This design was run with modified .lib files in place of the original ASAP7 PDK's. Gate delays, capacitances and power were changed (see the excerpt below), so these are not the results of the original ASAP7. The PDK's .lef, .gds and wire RC files are unchanged.

File: config.mk
export PLATFORM = asap7
export DESIGN_NAME = rvv_backend_mul_unit_seqmul
export DESIGN_NICKNAME = d
export VERILOG_FILES = /design/src/rtl/rvv_backend_mul_unit_seqmul_pkg.sv /design/src/rtl/rvv_backend_mul_unit_mul8.sv /design/src/rtl/rvv_backend_mul_unit_seqmul.sv
export SDC_FILE = /design/constraint.sdc
export NUM_CORES = 1
export LEC_CHECK = 0
export ABC_CLOCK_PERIOD_IN_PS = 1200
export BC_NLDM_LIB_FILES = /design/modified/asap7sc7p5t_AO_RVT_FF_nldm_211120.lib /design/modified/asap7sc7p5t_INVBUF_RVT_FF_nldm_220122.lib /design/modified/asap7sc7p5t_OA_RVT_FF_nldm_211120.lib /design/modified/asap7sc7p5t_SIMPLE_RVT_FF_nldm_211120.lib /design/modified/asap7sc7p5t_SEQ_RVT_FF_nldm_220123.lib
export BUFFER_PORTS_ARGS = -buffer_cell BUFx2_ASAP7_75t_R
export CAP_MARGIN = 20
export CORE_MARGIN = 1
export CORE_UTILIZATION = 50
export CORNER = BC
export CTS_BUF_LIST = BUFx8_ASAP7_75t_R
export CTS_CLUSTER_SIZE = 16
export DETAILED_ROUTE_END_ITERATION = 8
export GPL_TIMING_DRIVEN = 0
export HOLD_SLACK_MARGIN = 5.0
export PLACE_DENSITY = 0.83
export SLEW_MARGIN = 20
export SYNTH_ARGS = -nofsm -noshare
export SYNTH_HDL_FRONTEND = slang
export SYNTH_SLANG_ARGS = --single-unit
File: constraint.sdc
# times in ps, capacitances in fF
create_clock -name clk -period 1200 [get_ports clk]
set_input_delay 360 -clock clk [delete_from_list [all_inputs] [get_ports clk]]
set_output_delay 360 -clock clk [all_outputs]
set_load 0.5 [all_outputs]
File: src/rtl/rvv_backend_mul_unit_seqmul_pkg.sv
// Shared constants, FSM state type and SEW helpers for the sequential
// byte-serial element multiplier.
package rvv_backend_mul_unit_seqmul_pkg;

    localparam logic [1:0] SEW8  = 2'b00;
    localparam logic [1:0] SEW16 = 2'b01;
    localparam logic [1:0] SEW32 = 2'b10;

    typedef enum logic [1:0] {
        ST_IDLE = 2'b00,
        ST_CALC = 2'b01,
        ST_DONE = 2'b10
    } seqmul_state_e;

    // The reserved encoding behaves as SEW8, so it is folded away on latch.
    function automatic logic [1:0] sew_norm(input logic [1:0] sew);
        return ((sew == SEW16) || (sew == SEW32)) ? sew : SEW8;
    endfunction

    function automatic logic [3:0] sew_last_step(input logic [1:0] sew);
        logic [3:0] last;
        case (sew)
            SEW16:   last = 4'd3;
            SEW32:   last = 4'd15;
            default: last = 4'd0;
        endcase
        return last;
    endfunction

    function automatic logic [63:0] sew_result_mask(input logic [1:0] sew);
        logic [63:0] mask;
        case (sew)
            SEW16:   mask = 64'h0000_0000_FFFF_FFFF;
            SEW32:   mask = 64'hFFFF_FFFF_FFFF_FFFF;
            default: mask = 64'h0000_0000_0000_FFFF;
        endcase
        return mask;
    endfunction

endpackage

File: src/rtl/rvv_backend_mul_unit_mul8.sv
// Combinational 8x8 multiplier; each operand is independently signed or
// unsigned, and the 16-bit result is exact for every combination.
module rvv_backend_mul_unit_mul8 (
    input  logic [7:0]  in0,
    input  logic [7:0]  in1,
    input  logic        in0_is_signed,
    input  logic        in1_is_signed,
    output logic [15:0] res
);

    logic [15:0] in0_ext;
    logic [15:0] in1_ext;

    // Two's complement product modulo 2^16 equals the exact product here.
    assign in0_ext = {{8{in0_is_signed & in0[7]}}, in0};
    assign in1_ext = {{8{in1_is_signed & in1[7]}}, in1};
    assign res     = in0_ext * in1_ext;

endmodule

File: src/rtl/rvv_backend_mul_unit_seqmul.sv
// Multi-cycle SEW8/16/32 element multiplier: one byte pair per cycle through
// a shared 8x8 multiplier, shifted partial products summed into 64 bits.
//
// Handshake: a transfer happens on a rising edge where valid && ready; the
// producer holds its payload until then, the consumer may drop ready freely.
module rvv_backend_mul_unit_seqmul
    import rvv_backend_mul_unit_seqmul_pkg::*;
#(
    parameter int TAG_W = 8
) (
    input  logic             clk,
    input  logic             rst_n,
    input  logic             in_valid,
    output logic             in_ready,
    input  logic [1:0]       in_sew,
    input  logic [31:0]      in_src0,
    input  logic [31:0]      in_src1,
    input  logic             in_src0_is_signed,
    input  logic             in_src1_is_signed,
    input  logic [TAG_W-1:0] in_tag,
    output logic             out_valid,
    input  logic             out_ready,
    output logic [63:0]      out_data,
    output logic [TAG_W-1:0] out_tag
);

    seqmul_state_e    state_q;
    logic [3:0]       cnt_q;
    logic [63:0]      acc_q;
    logic [63:0]      acc_d;
    logic [31:0]      src0_q;
    logic [31:0]      src1_q;
    logic [1:0]       sew_q;
    logic             src0_signed_q;
    logic             src1_signed_q;
    logic [TAG_W-1:0] tag_q;

    logic             accept;
    logic [1:0]       idx_i;
    logic [1:0]       idx_j;
    logic [1:0]       idx_top;
    logic [2:0]       byte_pos;
    logic [5:0]       shamt;
    logic [7:0]       byte0;
    logic [7:0]       byte1;
    logic             byte0_signed;
    logic             byte1_signed;
    logic [15:0]      pp;
    logic [63:0]      pp_ext;

    assign in_ready  = (state_q == ST_IDLE) || ((state_q == ST_DONE) && out_ready);
    assign accept    = in_valid && in_ready;
    assign out_valid = (state_q == ST_DONE);
    assign out_data  = (state_q == ST_DONE) ? (acc_q & sew_result_mask(sew_q)) : 64'h0;
    assign out_tag   = (state_q == ST_DONE) ? tag_q : '0;

    // k = {i, j} with j the low log2(NB) bits of the step counter.
    always_comb begin
        idx_i   = 2'd0;
        idx_j   = 2'd0;
        idx_top = 2'd0;
        case (sew_q)
            SEW16: begin
                idx_i   = {1'b0, cnt_q[1]};
                idx_j   = {1'b0, cnt_q[0]};
                idx_top = 2'd1;
            end
            SEW32: begin
                idx_i   = cnt_q[3:2];
                idx_j   = cnt_q[1:0];
                idx_top = 2'd3;
            end
            default: ;
        endcase
    end

    assign byte0        = src0_q[{idx_i, 3'b000} +: 8];
    assign byte1        = src1_q[{idx_j, 3'b000} +: 8];
    assign byte0_signed = src0_signed_q && (idx_i == idx_top);
    assign byte1_signed = src1_signed_q && (idx_j == idx_top);

    rvv_backend_mul_unit_mul8 u_mul8 (
        .in0           (byte0),
        .in1           (byte1),
        .in0_is_signed (byte0_signed),
        .in1_is_signed (byte1_signed),
        .res           (pp)
    );

    // A partial product can only be negative when one of its bytes is a
    // signed top byte; otherwise it is a plain unsigned value.
    assign pp_ext   = (byte0_signed || byte1_signed) ? {{48{pp[15]}}, pp} : {48'h0, pp};
    assign byte_pos = {1'b0, idx_i} + {1'b0, idx_j};
    assign shamt    = {byte_pos, 3'b000};
    assign acc_d    = acc_q + (pp_ext << shamt);

    always_ff @(posedge clk or negedge rst_n) begin
        if (!rst_n) begin
            state_q       <= ST_IDLE;
            cnt_q         <= 4'd0;
            acc_q         <= 64'h0;
            src0_q        <= 32'h0;
            src1_q        <= 32'h0;
            sew_q         <= SEW8;
            src0_signed_q <= 1'b0;
            src1_signed_q <= 1'b0;
            tag_q         <= '0;
        end else if (accept) begin
            state_q       <= ST_CALC;
            cnt_q         <= 4'd0;
            acc_q         <= 64'h0;
            src0_q        <= in_src0;
            src1_q        <= in_src1;
            sew_q         <= sew_norm(in_sew);
            src0_signed_q <= in_src0_is_signed;
            src1_signed_q <= in_src1_is_signed;
            tag_q         <= in_tag;
        end else begin
            case (state_q)
                ST_CALC: begin
                    acc_q <= acc_d;
                    if (cnt_q == sew_last_step(sew_q)) begin
                        state_q <= ST_DONE;
                        cnt_q   <= 4'd0;
                    end else begin
                        cnt_q <= cnt_q + 4'd1;
                    end
                end
                ST_DONE: begin
                    if (out_ready) begin
                        state_q <= ST_IDLE;
                    end
                end
                default: ;
            endcase
        end
    end

endmodule

File: asap7_excerpts/config.mk
# From asap7/config.mk (excerpt)
# A value set with ?= is a default, which the design's own settings replace.
export DONT_USE_CELLS          = *x1p*_ASAP7* *xp*_ASAP7*
export DONT_USE_CELLS          += SDF* ICG*
export IO_PLACER_H             ?= M4
export IO_PLACER_V             ?= M5
export PLACE_DENSITY ?= 0.60
export MIN_ROUTING_LAYER       ?= M2
export MIN_CLK_ROUTING_LAYER   ?= M4
export MAX_ROUTING_LAYER       ?= M7
File: asap7_excerpts/tech.lef
# From asap7/lef/asap7_tech_1x_201209.lef (excerpt)
LAYER M2
  TYPE ROUTING ;
  DIRECTION HORIZONTAL ;
  WIDTH 0.018 ;
  PITCH 0.045 0.036 ;
END M2
LAYER M3
  TYPE ROUTING ;
  DIRECTION VERTICAL ;
  PITCH 0.036 ;
  WIDTH 0.018 ;
END M3
LAYER M4
  TYPE ROUTING ;
  DIRECTION HORIZONTAL ;
  PITCH 0.048 ;
  WIDTH 0.024 ;
END M4
LAYER M5
  TYPE ROUTING ;
  DIRECTION VERTICAL ;
  PITCH 0.048 ;
  WIDTH 0.024 ;
END M5
LAYER M6
  TYPE ROUTING ;
  DIRECTION HORIZONTAL ;
  PITCH 0.064 ;
  WIDTH 0.032 ;
END M6
LAYER M7
  TYPE ROUTING ;
  DIRECTION VERTICAL ;
  PITCH 0.064 ;
  WIDTH 0.032 ;
  TYPE ROUTING ;
  DIRECTION VERTICAL ;
END M7
# From asap7/lef/asap7sc7p5t_28_R_1x_220121a.lef (excerpt)
SITE asap7sc7p5t
  CLASS CORE ;
  SIZE 0.054 BY 0.270 ;
END asap7sc7p5t
File: asap7_excerpts/setRC.tcl
# From asap7/setRC.tcl (excerpt)
# Resistance in kohm and capacitance in fF, per um of wire. Final timing uses extracted values instead.
set_layer_rc -layer M2 -resistance 4.62311E-02 -capacitance 1.84542E-01
set_layer_rc -layer M3 -resistance 3.63251E-02 -capacitance 1.53955E-01
set_layer_rc -layer M4 -resistance 2.03083E-02 -capacitance 1.89434E-01
set_layer_rc -layer M5 -resistance 1.93005E-02 -capacitance 1.71593E-01
set_layer_rc -layer M6 -resistance 1.18619E-02 -capacitance 1.76146E-01
set_layer_rc -layer M7 -resistance 1.25311E-02 -capacitance 1.47030E-01
set_wire_rc -signal -resistance 3.23151E-02 -capacitance 1.73323E-01
set_wire_rc -clock -resistance 5.13971E-02 -capacitance 1.44549E-01
File: asap7_excerpts/modified/cells.lib
/* modified .lib (not the original values) */
/* Excerpt of the modified library that the flow read. It holds, for a selection of cell families,
   the type with the most total area after synthesis of the first run. It also covers part of the
   worst setup path after synthesis of the first run. Some of that path's arcs have their delay
   table, with only the index points near the path's slews and loads. Where several tables fit an
   arc's edges, the slowest sets its delay; tables that set no delay on this path are left out.
   Further tables are examples, with their first few index points only. All files have the units and
   conditions of the first. Other cells, attributes and tables are omitted. */
/* /design/modified/asap7sc7p5t_AO_RVT_FF_nldm_211120.lib (modified) */
library (asap7sc7p5t_AO_RVT_FF_nldm_211120) {
  delay_model : table_lookup;
  capacitive_load_unit (1,ff);
  leakage_power_unit : "1pW";
  time_unit : "1ps";
  voltage_unit : "1V";
  input_threshold_pct_fall : 50;
  input_threshold_pct_rise : 50;
  nom_voltage : 0.77;
  output_threshold_pct_fall : 50;
  output_threshold_pct_rise : 50;
  slew_lower_threshold_pct_fall : 10;
  slew_lower_threshold_pct_rise : 10;
  slew_upper_threshold_pct_fall : 90;
  slew_upper_threshold_pct_rise : 90;
  lu_table_template (delay_template_7x7_x1) {
    variable_1 : input_net_transition;
    variable_2 : total_output_net_capacitance;
  }
  cell (AO21x1_ASAP7_75t_R) {
    area : 0.08748;
    leakage_power () {
      value : 31.1657;
    }
    pin (Y) {
      direction : output;
      function : "(A1 * A2) + (B)";
      timing () {
        related_pin : "A1";
        timing_sense : positive_unate;
        timing_type : combinational;
        cell_fall (delay_template_7x7_x1) {
          index_1 ("5, 10, 20, 40");
          index_2 ("0.72, 1.44, 2.88");
          values ( \
            "18.5342, 21.3734, 26.2913", \
            "20.4745, 23.312, 28.2363", \
            "24.2137, 27.0744, 32.008", \
            "29.6846, 32.6097, 37.6848" \
          );
        }
      }
    }
    pin (A1) {
      direction : input;
      capacitance : 0.558007;
    }
    pin (A2) {
      direction : input;
      capacitance : 0.570756;
    }
    pin (B) {
      direction : input;
      capacitance : 0.571017;
    }
  }
}
/* /design/modified/asap7sc7p5t_INVBUF_RVT_FF_nldm_220122.lib (modified) */
library (asap7sc7p5t_INVBUF_RVT_FF_nldm_211120) {
  lu_table_template (delay_template_7x7_x1) {
    variable_1 : input_net_transition;
    variable_2 : total_output_net_capacitance;
  }
  cell (BUFx2_ASAP7_75t_R) {
    area : 0.0729;
    leakage_power () {
      value : 39.1404;
    }
    pin (Y) {
      direction : output;
      function : "A";
      timing () {
        related_pin : "A";
        timing_sense : positive_unate;
        timing_type : combinational;
        cell_fall (delay_template_7x7_x1) {
          index_1 ("10, 20, 40, 80");
          index_2 ("2.88, 5.76, 11.52, 23.04");
          values ( \
            "13.9685, 17.0354, 22.6567, 33.5703", \
            "16.5073, 19.5763, 25.1635, 36.0711", \
            "20.4633, 23.6369, 29.2975, 40.219", \
            "25.975, 29.2361, 35.0533, 45.9459" \
          );
        }
      }
    }
    pin (A) {
      direction : input;
      capacitance : 0.577042;
    }
  }
  cell (INVx1_ASAP7_75t_R) {
    area : 0.04374;
    leakage_power () {
      value : 23.4837;
    }
    pin (Y) {
      direction : output;
      function : "!A";
      timing () {
        related_pin : "A";
        timing_sense : negative_unate;
        timing_type : combinational;
        cell_fall (delay_template_7x7_x1) {
          index_1 ("10, 20, 40, 80");
          index_2 ("0.72, 1.44");
          values ( \
            "8.86565, 11.9051", \
            "11.1621, 15.2403", \
            "14.0265, 19.5251", \
            "17.4092, 24.7875" \
          );
        }
      }
    }
    pin (A) {
      direction : input;
      capacitance : 0.690553;
    }
  }
}
/* /design/modified/asap7sc7p5t_OA_RVT_FF_nldm_211120.lib (modified) */
library (asap7sc7p5t_OA_RVT_FF_nldm_211120) {
  lu_table_template (delay_template_7x7_x1) {
    variable_1 : input_net_transition;
    variable_2 : total_output_net_capacitance;
  }
  cell (OAI21x1_ASAP7_75t_R) {
    area : 0.11664;
    leakage_power () {
      value : 36.6298;
    }
    pin (Y) {
      direction : output;
      function : "(!A1 * !A2) + (!B)";
      timing () {
        related_pin : "A2";
        timing_sense : negative_unate;
        timing_type : combinational;
        cell_rise (delay_template_7x7_x1) {
          index_1 ("10, 20, 40");
          index_2 ("0.72, 1.44");
          values ( \
            "11.7879, 14.34", \
            "14.2339, 17.1491", \
            "17.7813, 21.3411" \
          );
        }
      }
    }
    pin (A1) {
      direction : input;
      capacitance : 0.978976;
    }
    pin (A2) {
      direction : input;
      capacitance : 0.852347;
    }
    pin (B) {
      direction : input;
      capacitance : 1.08932;
    }
  }
}
/* /design/modified/asap7sc7p5t_SIMPLE_RVT_FF_nldm_211120.lib (modified) */
library (asap7sc7p5t_SIMPLE_RVT_FF_nldm_250407) {
  lu_table_template (delay_template_7x7) {
    variable_1 : input_net_transition;
    variable_2 : total_output_net_capacitance;
  }
  power_lut_template (power_template_7x7) {
    variable_1 : input_transition_time;
    variable_2 : total_output_net_capacitance;
  }
  cell (AND2x2_ASAP7_75t_R) {
    area : 0.08748;
    cell_leakage_power : 31.9863;
    leakage_power () {
      value : 31.9863;
    }
    pin (Y) {
      direction : output;
      function : "(A * B)";
      timing () {
        related_pin : "A";
        timing_sense : positive_unate;
        timing_type : combinational;
        cell_rise (delay_template_7x7) {
          index_1 ("5, 10, 20");
          index_2 ("1.44, 2.88");
          values ( \
            "12.754, 14.9379", \
            "13.6053, 15.7871", \
            "15.1246, 17.318" \
          );
        }
      }
    }
    pin (A) {
      direction : input;
      capacitance : 0.492008;
    }
    pin (B) {
      direction : input;
      capacitance : 0.502;
    }
  }
  cell (FAx1_ASAP7_75t_R) {
    area : 0.20412;
    cell_leakage_power : 72.715;
    leakage_power () {
      value : 72.715;
    }
    pin (CON) {
      direction : output;
      function : "(!A * !B) + (!A * !CI) + (!B * !CI)";
    }
    pin (SN) {
      direction : output;
      function : "(A * B * !CI) + (A * !B * CI) + (!A * B * CI) + (!A * !B * !CI)";
      timing () {
        related_pin : "CON";
        timing_sense : negative_unate;
        timing_type : combinational_fall;
        when : "(A * B * !CI)";
        cell_fall (delay_template_7x7) {
          index_1 ("10, 20, 40");
          index_2 ("0.72, 1.44, 2.88");
          values ( \
            "9.83528, 12.4968, 17.6824", \
            "12.4241, 15.7956, 21.2826", \
            "15.6262, 20.1528, 27.3913" \
          );
        }
      }
    }
    pin (A) {
      direction : input;
      capacitance : 1.61419;
    }
    pin (B) {
      direction : input;
      capacitance : 1.77116;
    }
    pin (CI) {
      direction : input;
      capacitance : 1.30452;
    }
  }
  cell (NAND2x1_ASAP7_75t_R) {
    area : 0.08748;
    cell_leakage_power : 49.6555;
    leakage_power () {
      value : 49.6555;
    }
    pin (Y) {
      direction : output;
      function : "(!A) + (!B)";
      timing () {
        related_pin : "A";
        timing_sense : negative_unate;
        timing_type : combinational;
        cell_rise (delay_template_7x7) {
          index_1 ("5, 10");
          index_2 ("0.72, 1.44");
          values ( \
            "6.82435, 8.58634", \
            "8.2667, 10.0392" \
          );
        }
      }
    }
    pin (A) {
      direction : input;
      capacitance : 0.809235;
    }
    pin (B) {
      direction : input;
      capacitance : 0.810412;
    }
  }
  cell (NOR2x1_ASAP7_75t_R) {
    area : 0.08748;
    cell_leakage_power : 18.8079;
    leakage_power () {
      value : 18.8079;
    }
    pin (Y) {
      direction : output;
      function : "(!A * !B)";
      timing () {
        related_pin : "A";
        timing_sense : negative_unate;
        timing_type : combinational;
        cell_rise (delay_template_7x7) {
          index_1 ("5, 10");
          index_2 ("0.72, 1.44");
          values ( \
            "9.95342, 12.7246", \
            "11.7413, 14.6009" \
          );
        }
      }
      internal_power () {
        related_pin : "B";
        rise_power (power_template_7x7) {
          index_1 ("5, 10, 20");
          index_2 ("0.72, 1.44, 2.88");
          values ( \
            "0.827543, 0.846668, 0.862049", \
            "0.80628, 0.82214, 0.843041", \
            "0.802523, 0.81057, 0.8239" \
          );
        }
      }
    }
    pin (A) {
      direction : input;
      capacitance : 0.882446;
    }
    pin (B) {
      direction : input;
      capacitance : 0.894394;
    }
  }
  cell (OR3x1_ASAP7_75t_R) {
    area : 0.08748;
    cell_leakage_power : 26.2104;
    leakage_power () {
      value : 26.2104;
    }
    pin (Y) {
      direction : output;
      function : "(A) + (B) + (C)";
    }
    pin (A) {
      direction : input;
      capacitance : 0.503345;
    }
    pin (B) {
      direction : input;
      capacitance : 0.472154;
    }
    pin (C) {
      direction : input;
      capacitance : 0.497626;
    }
  }
  cell (OR5x1_ASAP7_75t_R) {
    area : 0.11664;
    pin (Y) {
      direction : output;
      function : "(A) + (B) + (C) + (D) + (E)";
      timing () {
        related_pin : "C";
        timing_sense : positive_unate;
        timing_type : combinational;
        cell_fall (delay_template_7x7) {
          index_1 ("10, 20");
          index_2 ("1.44, 2.88");
          values ( \
            "48.7551, 56.1735", \
            "51.3354, 58.7504" \
          );
        }
      }
    }
    pin (A) {
      direction : input;
      capacitance : 0.436852;
    }
    pin (B) {
      direction : input;
      capacitance : 0.402308;
    }
    pin (C) {
      direction : input;
      capacitance : 0.400765;
    }
    pin (D) {
      direction : input;
      capacitance : 0.401078;
    }
    pin (E) {
      direction : input;
      capacitance : 0.43247;
    }
  }
  cell (TIEHIx1_ASAP7_75t_R) {
    area : 0.04374;
    cell_leakage_power : 0.302696;
    leakage_power () {
      value : 0.302696;
    }
    pin (H) {
      direction : output;
      function : "1";
    }
  }
  cell (XNOR2x2_ASAP7_75t_R) {
    area : 0.16038;
    cell_leakage_power : 84.9008;
    leakage_power () {
      value : 84.9008;
    }
    pin (Y) {
      direction : output;
      function : "(A * B) + (!A * !B)";
      internal_power () {
        related_pin : "B";
        rise_power (power_template_7x7) {
          index_1 ("5, 10, 20");
          index_2 ("1.44, 2.88");
          values ( \
            "1.49907, 1.52273", \
            "1.48475, 1.507", \
            "1.47607, 1.49876" \
          );
        }
      }
    }
    pin (A) {
      direction : input;
      capacitance : 0.963194;
    }
    pin (B) {
      direction : input;
      capacitance : 0.902763;
    }
  }
  cell (XOR2x1_ASAP7_75t_R) {
    area : 0.17496;
    pin (Y) {
      direction : output;
      function : "(A * !B) + (!A * B)";
      timing () {
        related_pin : "A";
        timing_sense : positive_unate;
        timing_type : combinational;
        when : "!B";
        cell_fall (delay_template_7x7) {
          index_1 ("40, 80");
          index_2 ("1.44, 2.88, 5.76");
          values ( \
            "36.4052, 40.1017, 46.2866", \
            "44.3968, 48.3127, 54.6796" \
          );
        }
      }
    }
    pin (A) {
      direction : input;
      capacitance : 1.5134;
    }
    pin (B) {
      direction : input;
      capacitance : 1.51026;
    }
  }
}
/* /design/modified/asap7sc7p5t_SEQ_RVT_FF_nldm_220123.lib (modified) */
library (asap7sc7p5t_SEQ_RVT_FF_nldm_220123) {
  lu_table_template (delay_template_7x7) {
    variable_1 : input_net_transition;
    variable_2 : total_output_net_capacitance;
  }
  power_lut_template (passive_power_template_7x1) {
    variable_1 : input_transition_time;
  }
  cell (DFFASRHQNx1_ASAP7_75t_R) {
    area : 0.37908;
    leakage_power () {
      value : 106.776;
    }
    pin (QN) {
      direction : output;
      function : "IQN";
      timing () {
        related_pin : "CLK";
        timing_sense : non_unate;
        timing_type : rising_edge;
        cell_fall (delay_template_7x7) {
          index_1 ("5, 10, 20");
          index_2 ("5.76, 11.52");
          values ( \
            "60.3372, 76.9605", \
            "61.9796, 78.6023", \
            "64.9811, 81.6009" \
          );
        }
      }
    }
    pin (CLK) {
      direction : input;
      capacitance : 0.382396;
      internal_power () {
        when : "(!D * !RESETN * !SETN * !QN)";
        rise_power (passive_power_template_7x1) {
          index_1 ("5, 10");
          values ( \
            "0.297705, 0.293397" \
          );
        }
      }
    }
    pin (D) {
      direction : input;
      capacitance : 0.473806;
    }
    pin (RESETN) {
      direction : input;
      capacitance : 0.610211;
    }
    pin (SETN) {
      direction : input;
      capacitance : 0.88499;
    }
    ff (IQN,IQNN) {
      clear : "!SETN";
      clocked_on : "CLK";
      next_state : "!D";
      preset : "!RESETN";
    }
  }
}
The following results are with the modified .lib, not the original.
# Yosys cells after proc, flatten, opt, wreduce, memory -nomap -nowiden
# Cells that the tools add are included.
[totals] register_bits=146 latch_bits=0 mem_bits_rw=0 romBits=0 inputBits=80 out_inout_bits=74 elab_cells=61 memories=0
[classes] n_addsub=3 multipliers=1 n_div=0 magnitude_cmp=0 eq_ne=11 shifts=3 muxes=20 bitwise_logic=3 reduce_logical=11
[op_table] operator="2-to-1 mux 64 bit" count=4
[op_table] operator="case mux 64 bit (2 select lines)" count=1
[op_table] operator="adder 64 bit" count=1
[op_table] operator="AND 64 bit" count=1
[op_table] operator="indexed part select 32 x 6 -> 8 bit" count=2
[op_table] operator="left shift 64 x 6 -> 64 bit" count=1
[op_table] operator="2-to-1 mux 4 bit" count=5
[op_table] operator="multiplier 9 x 9 -> 16 bit" count=1
[op_table] operator="case mux 2 bit (2 select lines)" count=4
[op_table] operator="2-to-1 mux 2 bit" count=4
[op_table] operator="2-to-1 mux 8 bit" count=1
[op_table] operator="case mux 4 bit (2 select lines)" count=1
[op_table] operator="equality test 2 x 1 -> 1 bit, second input constant" count=3
[op_table] operator="equality test 2 bit, second input constant" count=3
[op_table] operator="adder 4 x 1 -> 4 bit, second input constant" count=1
[op_table] operator="equality test 2 bit" count=2
[op_table] operator="equality test 4 bit" count=1
[op_table] operator="logical AND 1 bit" count=4
[op_table] operator="adder 2 x 2 -> 3 bit" count=1
[op_table] operator="logical OR 1 bit" count=3
[op_table] operator="!= test 3 x 1 -> 1 bit, second input constant" count=1
[op_table] operator="!= test 3 bit, second input constant" count=1
[op_table] operator="AND reduction 3 bit" count=1
[op_table] operator="nonzero test 3 bit" count=1
[op_table] operator="3 further kinds" count=4

# Logic depth before layout (Yosys ltp)
# Gate-level depths: netlist of the first run.
[logic_depth] ltp_word=11 ltp_mapped=41 ltp_nobuf=39

# Modules after synthesis
# A second synthesis of the first run with hierarchy kept.
[hier_totals] cells_unflattened=2409 hier_area_um2=291.629
[modules_own_cells] module="rvv_backend_mul_unit_seqmul" n_inst=1 cells_per_inst=2043 area_per_inst_um2=251.461 seq_area_each_um2=55.346
[modules_own_cells] module="rvv_backend_mul_unit_mul8" n_inst=1 cells_per_inst=366 area_per_inst_um2=40.168 seq_area_each_um2=0.000

# Worst setup path before layout of the first run
# No wires, ideal clock.
[synth_path] path_kind="reg-to-reg" startpoint="reg sew_q[1]" endpoint="reg acc_q[40]" setup_ps=15.9 arrival_ps=1212.8 slack_ps=-28.7 stages_incl_launch_ff=40 path_cell_list="DFFASRHQNx1 > XOR2x1 > BUFx2 > AO221x1 > AOI21x1 > INVx1 > BUFx2 > OA211x2 > AOI21x1 > XNOR2x2 > FAx1 > INVx1 > FAx1 > INVx1 > FAx1 > FAx1 > INVx1 > OA21x2 > [... 4 more ...] > NOR2x1 > OR2x2 > AO211x2 > OR3x1 > OA211x2 > AO32x1 > OA21x2 > MAJx2 > MAJx2 > OR5x1 > AO31x2 > OA211x2 > AO21x1 > OA211x2 > OAI21x1 > XNOR2x2 > OAI21x1 > AO21x1"
[synth_between] elab_chain_len=11
[synth_lines] element="from (decl)" line_no="rvv_backend_mul_unit_seqmul.sv:33" rtl="logic [1:0] sew_q;"
[synth_lines] element="from (signal assigned)" line_no="rvv_backend_mul_unit_seqmul.sv:114" rtl="sew_q <= sew_norm(in_sew);"
[synth_lines] element="parallel branches: the longest is 7 deep, another holds multiplier 9 x 9 -> 16 bit"
[synth_lines] element="left shift 64 x 6 -> 64 bit *" line_no="rvv_backend_mul_unit_seqmul.sv:95" rtl="assign acc_d = acc_q + (pp_ext << shamt);"
[synth_lines] element="adder 64 bit *" line_no="rvv_backend_mul_unit_seqmul.sv:95"
[synth_lines] element="2-to-1 mux 64 bit *" line_no="rvv_backend_mul_unit_seqmul.sv:119" rtl="case (state_q)"
[synth_lines] element="2-to-1 mux 64 bit *" line_no="rvv_backend_mul_unit_seqmul.sv:108" rtl="end else if (accept) begin"
[synth_lines] element="to (signal assigned)" line_no="rvv_backend_mul_unit_seqmul.sv:101" rtl="acc_q <= 64'h0;"
[synth_lines] element="to (signal assigned)" line_no="rvv_backend_mul_unit_seqmul.sv:111" rtl="acc_q <= 64'h0;"
[synth_lines] element="to (signal assigned)" line_no="rvv_backend_mul_unit_seqmul.sv:121" rtl="acc_q <= acc_d;"
[synth_lines] element="to (decl)" line_no="rvv_backend_mul_unit_seqmul.sv:29" rtl="logic [63:0] acc_q;"
# Every way passes the cells marked *. The select of a mux whose other input is x is not followed.
# A chain may end at the register's enable or synchronous reset.

# Final worst setup path of the first run
[layout_path] startpoint="reg sew_q[0]" endpoint="reg acc_q[40]"
# The elaborated chain is that of the path after synthesis.

# Cells and area after synthesis of the first run, for the excerpt's cell types
[synth_cell_usage] lib_cell="DFFASRHQNx1" count=146 total_area_um2=55.346
[synth_cell_usage] lib_cell="NOR2x1" count=212 total_area_um2=18.546
[synth_cell_usage] lib_cell="XNOR2x2" count=105 total_area_um2=16.840
[synth_cell_usage] lib_cell="AO21x1" count=191 total_area_um2=16.709
[synth_cell_usage] lib_cell="AND2x2" count=129 total_area_um2=11.285
[synth_cell_usage] lib_cell="FAx1" count=52 total_area_um2=10.614
[synth_cell_usage] lib_cell="OAI21x1" count=90 total_area_um2=10.498
[synth_cell_usage] lib_cell="NAND2x1" count=108 total_area_um2=9.448
[synth_cell_usage] lib_cell="OR3x1" count=102 total_area_um2=8.923
[synth_cell_usage] lib_cell="BUFx2" count=119 total_area_um2=8.675
[synth_cell_usage] lib_cell="INVx1" count=156 total_area_um2=6.823
[synth_cell_usage] lib_cell="OR5x1" count=3 total_area_um2=0.350
[synth_cell_usage] lib_cell="XOR2x1" count=1 total_area_um2=0.175
[synth_cell_usage] lib_cell="TIEHIx1" count=1 total_area_um2=0.044
[synth_cell_usage] lib_cell="other types (34)" count=718 total_area_um2=89.040
[synth_cell_usage] lib_cell="total" count=2133 total_area_um2=263.315

# Worst setup path after synthesis of the first run, arc by arc
# No wires, ideal clock.
[synth_launch] path_kind="reg-to-reg" launch_clock_arrival_ps=0.0
[synth_arcs] lib_cell="DFFASRHQNx1" arc="CLK to QN" edges="rise to fall" input_slew_ps=0.0 load_cap_fF=6.55 arc_delay_ps=61.0 t_out_ps=61.0
[synth_arcs] lib_cell="XOR2x1" arc="A to Y" edges="fall to fall" input_slew_ps=47.1 load_cap_fF=1.90 arc_delay_ps=39.0 t_out_ps=100.0
[synth_arcs] lib_cell="BUFx2" arc="A to Y" edges="fall to fall" input_slew_ps=28.9 load_cap_fF=5.66 arc_delay_ps=21.3 t_out_ps=121.3
[synth_arcs] lib_cell="AO221x1" arc="B1 to Y" edges="fall to fall" input_slew_ps=14.2 load_cap_fF=3.42 arc_delay_ps=38.4 t_out_ps=159.6
[synth_arcs] lib_cell="AOI21x1" arc="A2 to Y" edges="fall to rise" input_slew_ps=28.7 load_cap_fF=1.67 arc_delay_ps=19.2 t_out_ps=178.8
[synth_arcs] lib_cell="INVx1" arc="A to Y" edges="rise to fall" input_slew_ps=23.9 load_cap_fF=1.05 arc_delay_ps=13.7 t_out_ps=192.5
[synth_arcs] lib_cell="BUFx2" arc="A to Y" edges="fall to fall" input_slew_ps=16.4 load_cap_fF=7.38 arc_delay_ps=20.2 t_out_ps=212.8
[synth_arcs] lib_cell="OA211x2" arc="A1 to Y" edges="fall to fall" input_slew_ps=17.2 load_cap_fF=1.12 arc_delay_ps=32.6 t_out_ps=245.3
[synth_arcs] lib_cell="AOI21x1" arc="B to Y" edges="fall to rise" input_slew_ps=14.0 load_cap_fF=0.90 arc_delay_ps=13.7 t_out_ps=259.0
[synth_arcs] lib_cell="XNOR2x2" arc="B to Y" edges="rise to fall" input_slew_ps=16.9 load_cap_fF=1.77 arc_delay_ps=41.2 t_out_ps=300.3
[synth_arcs] lib_cell="FAx1" arc="B to CON" edges="fall to rise" input_slew_ps=14.0 load_cap_fF=0.69 arc_delay_ps=19.6 t_out_ps=319.9
[synth_arcs] lib_cell="FAx1" arc="CON to SN" edges="rise to fall" input_slew_ps=33.8 load_cap_fF=0.69 arc_delay_ps=14.5 t_out_ps=334.3
[synth_arcs] lib_cell="[... 18 more ...]"
[synth_arcs] lib_cell="OA21x2" arc="A1 to Y" edges="fall to fall" input_slew_ps=15.2 load_cap_fF=1.67 arc_delay_ps=26.2 t_out_ps=911.6
[synth_arcs] lib_cell="MAJx2" arc="C to Y" edges="fall to fall" input_slew_ps=11.7 load_cap_fF=0.99 arc_delay_ps=23.1 t_out_ps=934.7
[synth_arcs] lib_cell="MAJx2" arc="B to Y" edges="fall to fall" input_slew_ps=8.9 load_cap_fF=1.36 arc_delay_ps=24.3 t_out_ps=959.0
[synth_arcs] lib_cell="OR5x1" arc="C to Y" edges="fall to fall" input_slew_ps=10.4 load_cap_fF=1.90 arc_delay_ps=51.2 t_out_ps=1010.3
[synth_arcs] lib_cell="AO31x2" arc="A1 to Y" edges="fall to fall" input_slew_ps=25.4 load_cap_fF=1.88 arc_delay_ps=22.8 t_out_ps=1033.0
[synth_arcs] lib_cell="OA211x2" arc="A1 to Y" edges="fall to fall" input_slew_ps=10.4 load_cap_fF=1.62 arc_delay_ps=31.9 t_out_ps=1065.0
[synth_arcs] lib_cell="AO21x1" arc="A1 to Y" edges="fall to fall" input_slew_ps=15.7 load_cap_fF=2.16 arc_delay_ps=27.9 t_out_ps=1092.9
[synth_arcs] lib_cell="OA211x2" arc="A1 to Y" edges="fall to fall" input_slew_ps=18.2 load_cap_fF=1.81 arc_delay_ps=34.7 t_out_ps=1127.5
[synth_arcs] lib_cell="OAI21x1" arc="A2 to Y" edges="fall to rise" input_slew_ps=16.4 load_cap_fF=0.90 arc_delay_ps=14.0 t_out_ps=1141.6
[synth_arcs] lib_cell="XNOR2x2" arc="B to Y" edges="rise to fall" input_slew_ps=17.1 load_cap_fF=1.40 arc_delay_ps=40.3 t_out_ps=1181.9
[synth_arcs] lib_cell="OAI21x1" arc="A2 to Y" edges="fall to rise" input_slew_ps=12.7 load_cap_fF=0.57 arc_delay_ps=11.9 t_out_ps=1193.8
[synth_arcs] lib_cell="AO21x1" arc="A2 to Y" edges="rise to rise" input_slew_ps=17.6 load_cap_fF=0.47 arc_delay_ps=19.0 t_out_ps=1212.8
[synth_capture] arrival_ps=1212.8 t_required_ps=1184.1 slack_ps=-28.7

The following results are with the modified .lib, not the original.
==> impl_metrics.ini, run 1 <==
[status]
status = finished with violations
violations = negative setup slack

[detailed_routing]
post-route-drc-count = 0
dr.pass1.iters = 4
routed_via_density = 8.19
vias = 22100
drtIter0Drc = 639
totalWireLength_um = 6960
ant_nets = 0
wl_per_cell_um = 2.58

[floorplan]
core_um2 = 519
die_w_um = 24.9
rows = 84
initial_core_util_pct = 50.7
die-area_um2 = 622
die_y_um = 24.9
ios = 154

[cells_and_area]
final_util_pct = 57.2
syn_to_final_growth_pct = 12.7
final_common_cell = BUFx2
layout_common_cells = 262 x BUFx2, 208 x NOR2x1, 188 x AO21x1
final_nets = 2648
final_cells = 2696
layout-drive-gt1-share_pct = 39.8
antennaDiodeCount = 0

[sta]
tightest_slew_ps = 125
setup_slack_ps = -12.4
finalHoldViolCount = 0
fmax_ghz = 0.825
period_minus_slack_ps = 1212
setup_viol = 7
finalCritPeriodShare_pct = 101
maxSlewHeadroom_pct = 60.8
timing.hold.ws_ps = 52.2
slew_violations = 0
skew_ps = 7.67
rsz0062_at_grt = yes

[clocking]
clk_pin_slew_ps = 10
cts_buffers = 17
clk_latency_ps = 45
cts_tree = done
clk_path_buf_depth = 2
cts_root_buf = BUFx8
cts_sinks = 146
htree_levels = 4

[global_route]
gr-usage-m2_pct = 28.2
grtUsagem3_pct = 29.2
grt_pass1_vias = 19800
grt-ovfl-total = 0
grt_max_degree = 73
track_usage_pct = 13.2
grtUsagem4_pct = 3.35
busiest_layer = M3
grt_pass1_wl_um = 10500

[setup_path]
setup.worst_path.end_class = flop
path_depth = 40
required_ps = 1224
r2r.worst_path.cells = 40
crit_slowest_cell = FAx1
r2r_start = sew_q[0]$_DFFE_PN0P_
slowest_delay_ps = 80
worst-path-buf-inv = 9
rr_endpoint = acc_q[40]$_DFFE_PN0P_
reg2reg_slack_ps = -12
path_max_fanout = 8
criticalPathCategory = reg2reg
cpMostUsedCell = FAx1
cp-start-kind = flop
arrival_ps = 1237
critPathTopFamily = compound AO/OA/AOI/OAI gates

[logic_synthesis]
synthFlopType = DFFASRHQNx1
async_flop_share_pct = 100
syn_area_um2 = 263
syn_inst = 2133
ys_seq_elements = 146
ys_seq_area_share_pct = 21.0
yosys.cell_types.count = 48
yosysWarnings = 1
syn_area_per_cell_um2 = 0.123

[hold_path]
hold_path.class = reg2reg
hold_depth = 1
hold_start = acc_q[62]$_DFFE_PN0P_
hold_end = acc_q[62]$_DFFE_PN0P_

[place]
port_buffers = 153
place.gp.congestion = 0.646
place_ws_ps = -132
dp_hpwl_um = 5640
dp_cells = 2601

[flow_run]
drv_cap = 0
[worst max path at each step]
stage	from	slack (ps)	to
floorplan	sew_q[1]$_DFFE_PN0P_	-21	acc_q[40]$_DFFE_PN0P_
global placement	sew_q[1]$_DFFE_PN0P_	-110	acc_q[40]$_DFFE_PN0P_
detailed placement	sew_q[1]$_DFFE_PN0P_	-132	acc_q[40]$_DFFE_PN0P_
CTS	sew_q[0]$_DFFE_PN0P_	3	acc_q[40]$_DFFE_PN0P_
global route	sew_q[0]$_DFFE_PN0P_	-34	acc_q[40]$_DFFE_PN0P_
finish	sew_q[0]$_DFFE_PN0P_	-12	acc_q[40]$_DFFE_PN0P_
[registers in the layout, indices dropped and copies added, names as in the netlist]
| register | cells |
|---|---|
| sew_q | 2 |
| src1_q | 32 |
| src0_signed_q | 1 |
| state_q | 2 |
| acc_q | 64 |
| tag_q | 8 |
| cnt_q | 4 |
| src0_q | 32 |
| src1_signed_q | 1 |
[worst reg2reg max path: cells and delay by family, from the launching register on]
family          cells  stage delay (ps)
compound gates     19              498
buf+inv             9              138
simple gates        3              119
xor+xnor            2               86
fa+ha+maj           7              311
flops               1               41
[logic make-up (layout without fill, tap and decap cells)]
group	after synthesis	in the layout	share of synthesized area [%]
XOR/XNOR	154	154	9.42
buffers and inverters	282	532	6.11
other	1	146	0.0166
flip-flops	146	146	21.0
AND/OR/NAND/NOR	825	825	28.5
AO/OA/AOI/OAI	629	629	28.7
adder cells (fa/ha/maj)	96	96	6.22
[through the flow]
step	cell area [um^2]	setup TNS, ps
floorplan	270	-109
CTS	293	0
finish	297	-38.9
global route	297	-266
global placement	286	-2660
detailed placement	286	-3540
[routing by layer]
| metal | wire length [um] | up-vias |
|---|---|---|
| M1 | - | 7949 |
| M2 | 2160 | 12000 |
| M3 | 3670 | 1879 |
| M4 | 891 | 215 |
| M5 | 228 | 6 |
| M6 | 2 | 2 |
| M7 | 4 | - |
[area by class of cell]
| class | count | area, um^2 |
|---|---|---|
| inverter | 159 | 7.16 |
| sequential | 146 | 55.3 |
| buffer | 123 | 9.39 |
| clock inverter | 14 | 1.05 |
| multi-input combinational | 1704 | 192 |
| timing repair buffer | 219 | 17.4 |
| fill | 2493 | 222 |
| tie | 146 | 6.39 |
| tap | 168 | 4.90 |
| clock buffer | 17 | 2.97 |
[cell usage after synthesis (40+ instances only)]
| cell | n | area [um^2] |
|---|---|---|
| OR3x1 | 102 | 8.92 |
| DFFASRHQNx1 | 146 | 55.3 |
| NAND2x1 | 108 | 9.45 |
| XOR2x2 | 42 | 6.74 |
| AO21x1 | 191 | 16.7 |
| AND2x2 | 129 | 11.3 |
| NOR2x1 | 212 | 18.5 |
| BUFx2 | 119 | 8.68 |
| XNOR2x2 | 105 | 16.8 |
| OA211x2 | 40 | 4.67 |
| OAI21x1 | 90 | 10.5 |
| OR2x2 | 78 | 6.82 |
| OA21x2 | 101 | 10.3 |
| FAx1 | 52 | 10.6 |
| INVx1 | 156 | 6.82 |
| MAJx2 | 44 | 5.77 |
| AND3x1 | 97 | 8.49 |
[what timing repair did]
action                     in CTS  in global routing
resized for setup               7                 22
setup buffers                  24                 40
setup endpoints to repair      43                 30
hold buffers                    0                  0
pin swaps                      11                 63
Power of run 1 is left out: the tool's default activity adds up to more than one toggle a clock period on the data nets, which glitch-free logic cannot reach.
==> run 2, diff against run 1 <==
--- a/config.mk
+++ b/config.mk
@@ -5,7 +5,7 @@
 export SDC_FILE = /design/constraint.sdc
 export NUM_CORES = 1
 export LEC_CHECK = 0
-export ABC_CLOCK_PERIOD_IN_PS = 1200
+export ABC_CLOCK_PERIOD_IN_PS = 1380
 export BC_NLDM_LIB_FILES = /design/modified/asap7sc7p5t_AO_RVT_FF_nldm_211120.lib /design/modified/asap7sc7p5t_INVBUF_RVT_FF_nldm_220122.lib /design/modified/asap7sc7p5t_OA_RVT_FF_nldm_211120.lib /design/modified/asap7sc7p5t_SIMPLE_RVT_FF_nldm_211120.lib /design/modified/asap7sc7p5t_SEQ_RVT_FF_nldm_220123.lib
 export BUFFER_PORTS_ARGS = -buffer_cell BUFx2_ASAP7_75t_R
 export CAP_MARGIN = 20
@@ -17,7 +17,7 @@
 export DETAILED_ROUTE_END_ITERATION = 8
 export GPL_TIMING_DRIVEN = 0
 export HOLD_SLACK_MARGIN = 5.0
-export PLACE_DENSITY = 0.83
+export PLACE_DENSITY = 0.8
 export SLEW_MARGIN = 20
 export SYNTH_ARGS = -nofsm -noshare
 export SYNTH_HDL_FRONTEND = slang
==> constraint.sdc (replaced) <==
# times in ps, capacitances in fF
create_clock -name clk -period 1380 [get_ports clk]
set_input_delay 414 -clock clk [delete_from_list [all_inputs] [get_ports clk]]
set_output_delay 414 -clock clk [all_outputs]
set_load 0.5 [all_outputs]
The following results are with the modified .lib, not the original.
==> impl_metrics.ini, run 2 (synthesized netlist as in run 1, its figures left out) <==
[cells_and_area]
largest_reg_flops = 64
largest-register = acc_q
seq_area_um2 = 55.3
syn_to_final_growth_pct = 10.3
antennaDiodeCount = 0
layout-drive-gt1-share_pct = 37.6
fill_cells = 2647
top_regs = acc_q: 64 flops, src0_q: 32 flops, src1_q: 32 flops
final_common_cell = BUFx2
layout_common_cells = 271 x BUFx2, 212 x NOR2x1, 191 x AO21x1
multi_input_area_um2 = 192
final_nets = 2586

[setup_path]
crit_slowest_cell = FAx1
worst-path-buf-inv = 4
cp-start-kind = flop
path_max_fanout = 10
critPathTopFamily = adder cells
arrival_ps = 1371
required_ps = 1403
slowest_delay_ps = 124
cpMostUsedCell = FAx1
setup.worst_path.end_class = flop
r2r_start = sew_q[1]$_DFFE_PN0P_
criticalPathCategory = reg2reg
crit_start = sew_q[1]$_DFFE_PN0P_

[sta]
period_minus_slack_ps = 1348
fin_setup_tns_ps = 0
setup_viol = 0
finalHoldViolCount = 0
slew_violations = 0
rsz0062_at_grt = no
skew_ps = 8.28
tightest_slew_ps = 171
maxSlewHeadroom_pct = 46.6
finalCritPeriodShare_pct = 97.6
fmax_ghz = 0.742

[clocking]
cts_resized = 0
clk_latency_ps = 45
htree_levels = 4
cts_tree = done
clk_path_buf_depth = 2
hold_buffers = 0
clk_pin_slew_ps = 10
cts_setup_buffers = 0
cts_sinks = 146
cts_root_buf = BUFx8
cts_buffers = 17

[floorplan]
initial_core_util_pct = 50.7
core_um2 = 519
rows = 84
die_w_um = 24.9
ios = 154
die_y_um = 24.9
die-area_um2 = 622

[status]
status = completed

[place]
place.gp.congestion = 0.634
dp_hpwl_um = 5640
port_buffers = 153

[detailed_routing]
vias = 21700
wl_per_cell_um = 2.61
drtIter0Drc = 537
ant_nets = 0
dr.pass1.iters = 4
routed_via_density = 8.23
post-route-drc-count = 0
totalWireLength_um = 6860

[hold_path]
hold_start = acc_q[62]$_DFFE_PN0P_
hold_path.class = reg2reg

[global_route]
grt_max_degree = 63
grt-ovfl-total = 0
grt_pass1_vias = 19600
grt_pass1_wl_um = 10400
track_usage_pct = 13.2

[flow_run]
drv_cap = 0
## run 2: through the flow
step | worst slack [ps] | util [%] | cell area, um^2 | hold slack (ps) | instances
floorplan | 151 | - | 270 | 47.4 | 2278
global placement | 59.0 | 55.0 | 286 | 50.6 | 2599
detailed placement | 42.2 | 55.1 | 286 | 51.6 | 2601
CTS | 37.7 | 55.9 | 290 | 52.1 | 2632
global route | 3.21 | 56.0 | 291 | 53.9 | 2634
finish | 32.5 | 56.0 | 291 | 53.0 | 2634
## run 2: area by class of cell
class / count / area share [%]
Inverter: 159 / 2.43
Multi-Input combinational cell: 1704 / 66.0
Buffer: 123 / 3.11
Timing Repair Buffer: 157 / 4.12
Tie cell: 146 / 2.20
Sequential cell: 146 / 19.0
Clock buffer: 17 / 1.02
Tap cell: 168 / 1.69
Clock inverter: 14 / 0.361
## run 2: worst paths after layout
| kind | end | slack (ps) | depth (start not counted) |
|---|---|---|---|
| worst max-delay path | acc_q[56]$_DFFE_PN0P_ | 32 | 37 |
| worst min-delay path | acc_q[62]$_DFFE_PN0P_ | 53 | 1 |
| worst max register to register | acc_q[56]$_DFFE_PN0P_ | 32 | 37 |
| worst min register to register | acc_q[62]$_DFFE_PN0P_ | 53 | 1 |
| max in group asynchronous | src0_q[26]$_DFFE_PN0P_ | 908 | 3 |
| min in group asynchronous | acc_q[49]$_DFFE_PN0P_ | 371 | 1 |
## run 2: worst register-to-register path, delay by kind of cell (launching register included)
kind            cells  stage delay [ps]
flops               1               67
xor+xnor            3              121
simple gates        8              215
buf+inv             4               88
compound gates     13              392
fa+ha+maj           9              443
## run 2: metal layers
layer | up-vias | GRT usage [%] | routed length, um
M6 | 2 | 0.0405 | 8
M2 | 11900 | 28.0 | 2180
M1 | 7828 | - | -
M5 | 11 | 3.37 | 245
M7 | - | 0.0271 | 1
M3 | 1740 | 29.2 | 3610
M4 | 209 | 3.22 | 822
Power of run 2 is left out for the same reason.
==> run 3, diff against run 2 <==
--- a/config.mk
+++ b/config.mk
@@ -5,10 +5,12 @@
 export SDC_FILE = /design/constraint.sdc
 export NUM_CORES = 1
 export LEC_CHECK = 0
-export ABC_CLOCK_PERIOD_IN_PS = 1380
+export ABC_CLOCK_PERIOD_IN_PS = 1564
 export BC_NLDM_LIB_FILES = /design/modified/asap7sc7p5t_AO_RVT_FF_nldm_211120.lib /design/modified/asap7sc7p5t_INVBUF_RVT_FF_nldm_220122.lib /design/modified/asap7sc7p5t_OA_RVT_FF_nldm_211120.lib /design/modified/asap7sc7p5t_SIMPLE_RVT_FF_nldm_211120.lib /design/modified/asap7sc7p5t_SEQ_RVT_FF_nldm_220123.lib
 export BUFFER_PORTS_ARGS = -buffer_cell BUFx2_ASAP7_75t_R
 export CAP_MARGIN = 20
+export CELL_PAD_IN_SITES_DETAIL_PLACEMENT = 1
+export CELL_PAD_IN_SITES_GLOBAL_PLACEMENT = 1
 export CORE_MARGIN = 1
 export CORE_UTILIZATION = 50
 export CORNER = BC
@@ -17,7 +19,7 @@
 export DETAILED_ROUTE_END_ITERATION = 8
 export GPL_TIMING_DRIVEN = 0
 export HOLD_SLACK_MARGIN = 5.0
-export PLACE_DENSITY = 0.8
+export PLACE_DENSITY = 0.95
 export SLEW_MARGIN = 20
 export SYNTH_ARGS = -nofsm -noshare
 export SYNTH_HDL_FRONTEND = slang
==> constraint.sdc (replaced) <==
# times in ps, capacitances in fF
create_clock -name clk -period 1564 [get_ports clk]
set_input_delay 469.2 -clock clk [delete_from_list [all_inputs] [get_ports clk]]
set_output_delay 469.2 -clock clk [all_outputs]
set_load 0.5 [all_outputs]
The following results are with the modified .lib, not the original.
==> impl_metrics.ini, run 3 (synthesized netlist as in run 1, its figures left out) <==
[status]
status = completed

[cells_and_area]
antennaDiodeCount = 0
largest_reg_flops = 64
top_regs = acc_q: 64 flops, src0_q: 32 flops, src1_q: 32 flops
largest-register = acc_q
layout-drive-gt1-share_pct = 37.7
final_nets = 2584
layout_common_cells = 271 x BUFx2, 212 x NOR2x1, 191 x AO21x1
syn_to_final_growth_pct = 10.5
final_common_cell = BUFx2

[clocking]
cts_root_buf = BUFx8
clk_latency_ps = 46
cts_sinks = 146
cts_setup_buffers = 0
cts_buffers = 17
clk_path_buf_depth = 2
cts_resized = 0
clk_pin_slew_ps = 10
hold_buffers = 0
htree_levels = 4
cts_tree = done

[sta]
rsz0062_at_grt = no
slew_violations = 0
finalHoldViolCount = 0
fmax_ghz = 0.728
finalCritPeriodShare_pct = 87.8
tightest_slew_ps = 182
setup_viol = 0
maxSlewHeadroom_pct = 43.1
skew_ps = 8.16
fin_setup_tns_ps = 0
period_minus_slack_ps = 1373

[setup_path]
criticalPathCategory = reg2reg
worst-path-buf-inv = 7
endpoint = acc_q[40]$_DFFE_PN0P_
arrival_ps = 1397
cp-start-kind = flop
critPathTopFamily = compound AO/OA/AOI/OAI gates
r2r.worst_path.cells = 40
setup.worst_path.end_class = flop
crit_start = sew_q[1]$_DFFE_PN0P_
crit_slowest_cell = FAx1
r2r_start = sew_q[1]$_DFFE_PN0P_
reg2reg_slack_ps = 191
cpMostUsedCell = FAx1
rr_endpoint = acc_q[40]$_DFFE_PN0P_
slowest_delay_ps = 96
path_max_fanout = 10
path_depth = 40
required_ps = 1589

[floorplan]
ios = 154
die-area_um2 = 622
initial_core_util_pct = 50.7
core_um2 = 519
die_y_um = 24.9
rows = 84
die_w_um = 24.9

[global_route]
track_usage_pct = 14.8
grt-ovfl-total = 0
grt_pass1_vias = 20900
grt_pass1_wl_um = 11500
grt_max_degree = 73

[hold_path]
hold_path.class = reg2reg

[detailed_routing]
post-route-drc-count = 0
vias = 22100
ant_nets = 0
routed_via_density = 8.41
drtIter0Drc = 511
dr.pass1.iters = 4
wl_per_cell_um = 2.93
totalWireLength_um = 7700

[place]
dp_hpwl_um = 6290
port_buffers = 153
place.gp.congestion = 0.638

[flow_run]
drv_cap = 0
==> run 3: metal layers <==
metal | share of wire, % | up-vias | wire [um] | GRT usage, %
M1 | - | 7825 | - | -
M6 | 0 | 2 | 0 | 0
M2 | 32 | 12500 | 2460 | 29.7
M4 | 10 | 222 | 768 | 3.37
M7 | 0.013 | - | 1 | 0
M3 | 55 | 1609 | 4230 | 34.6
M5 | 3.1 | 2 | 240 | 3.61
==> run 3: stage by stage <==
stage	instances	worst slack, ps	hold slack, ps	cell area [um^2]	util (%)
2_1_floorplan	2278	335	47.4	270	-
5_1_grt	2633	153	54.0	291	56.0
6_report	2633	191	53.1	291	56.0
4_1_cts	2633	201	52.1	291	56.0
3_3_place_gp	2599	239	50.2	286	55.0
3_5_place_dp	2601	215	51.8	286	55.1
==> run 3: layout make-up <==
cell class                 count  area [um^2]
clock buffer                  17         2.97
tie                          146         6.39
clock inverter                15         1.56
inverter                     159         7.07
multi-input combinational   1704          192
buffer                       123         9.03
timing repair buffer         155         11.8
sequential                   146         55.3
fill                        3863          228
tap                          168         4.90
==> run 3: worst min-delay path by stage <==
stage                               start               endpoint  cells past startpoint
floorplan           acc_q[62]$_DFFE_PN0P_  acc_q[62]$_DFFE_PN0P_                      1
global placement    acc_q[62]$_DFFE_PN0P_  acc_q[62]$_DFFE_PN0P_                      1
detailed placement  acc_q[62]$_DFFE_PN0P_  acc_q[62]$_DFFE_PN0P_                      1
CTS                 acc_q[62]$_DFFE_PN0P_  acc_q[62]$_DFFE_PN0P_                      1
global route        acc_q[62]$_DFFE_PN0P_  acc_q[62]$_DFFE_PN0P_                      1
finish              acc_q[62]$_DFFE_PN0P_  acc_q[62]$_DFFE_PN0P_                      1
==> run 3: worst reg2reg max path: cells and delay by family (launching register included) <==
family	cells	stage delay, ps
compound gates	18	494
fa+ha+maj	7	305
flops	1	67
buf+inv	7	180
simple gates	5	173
xor+xnor	3	133
Power of run 3 is left out for the same reason.
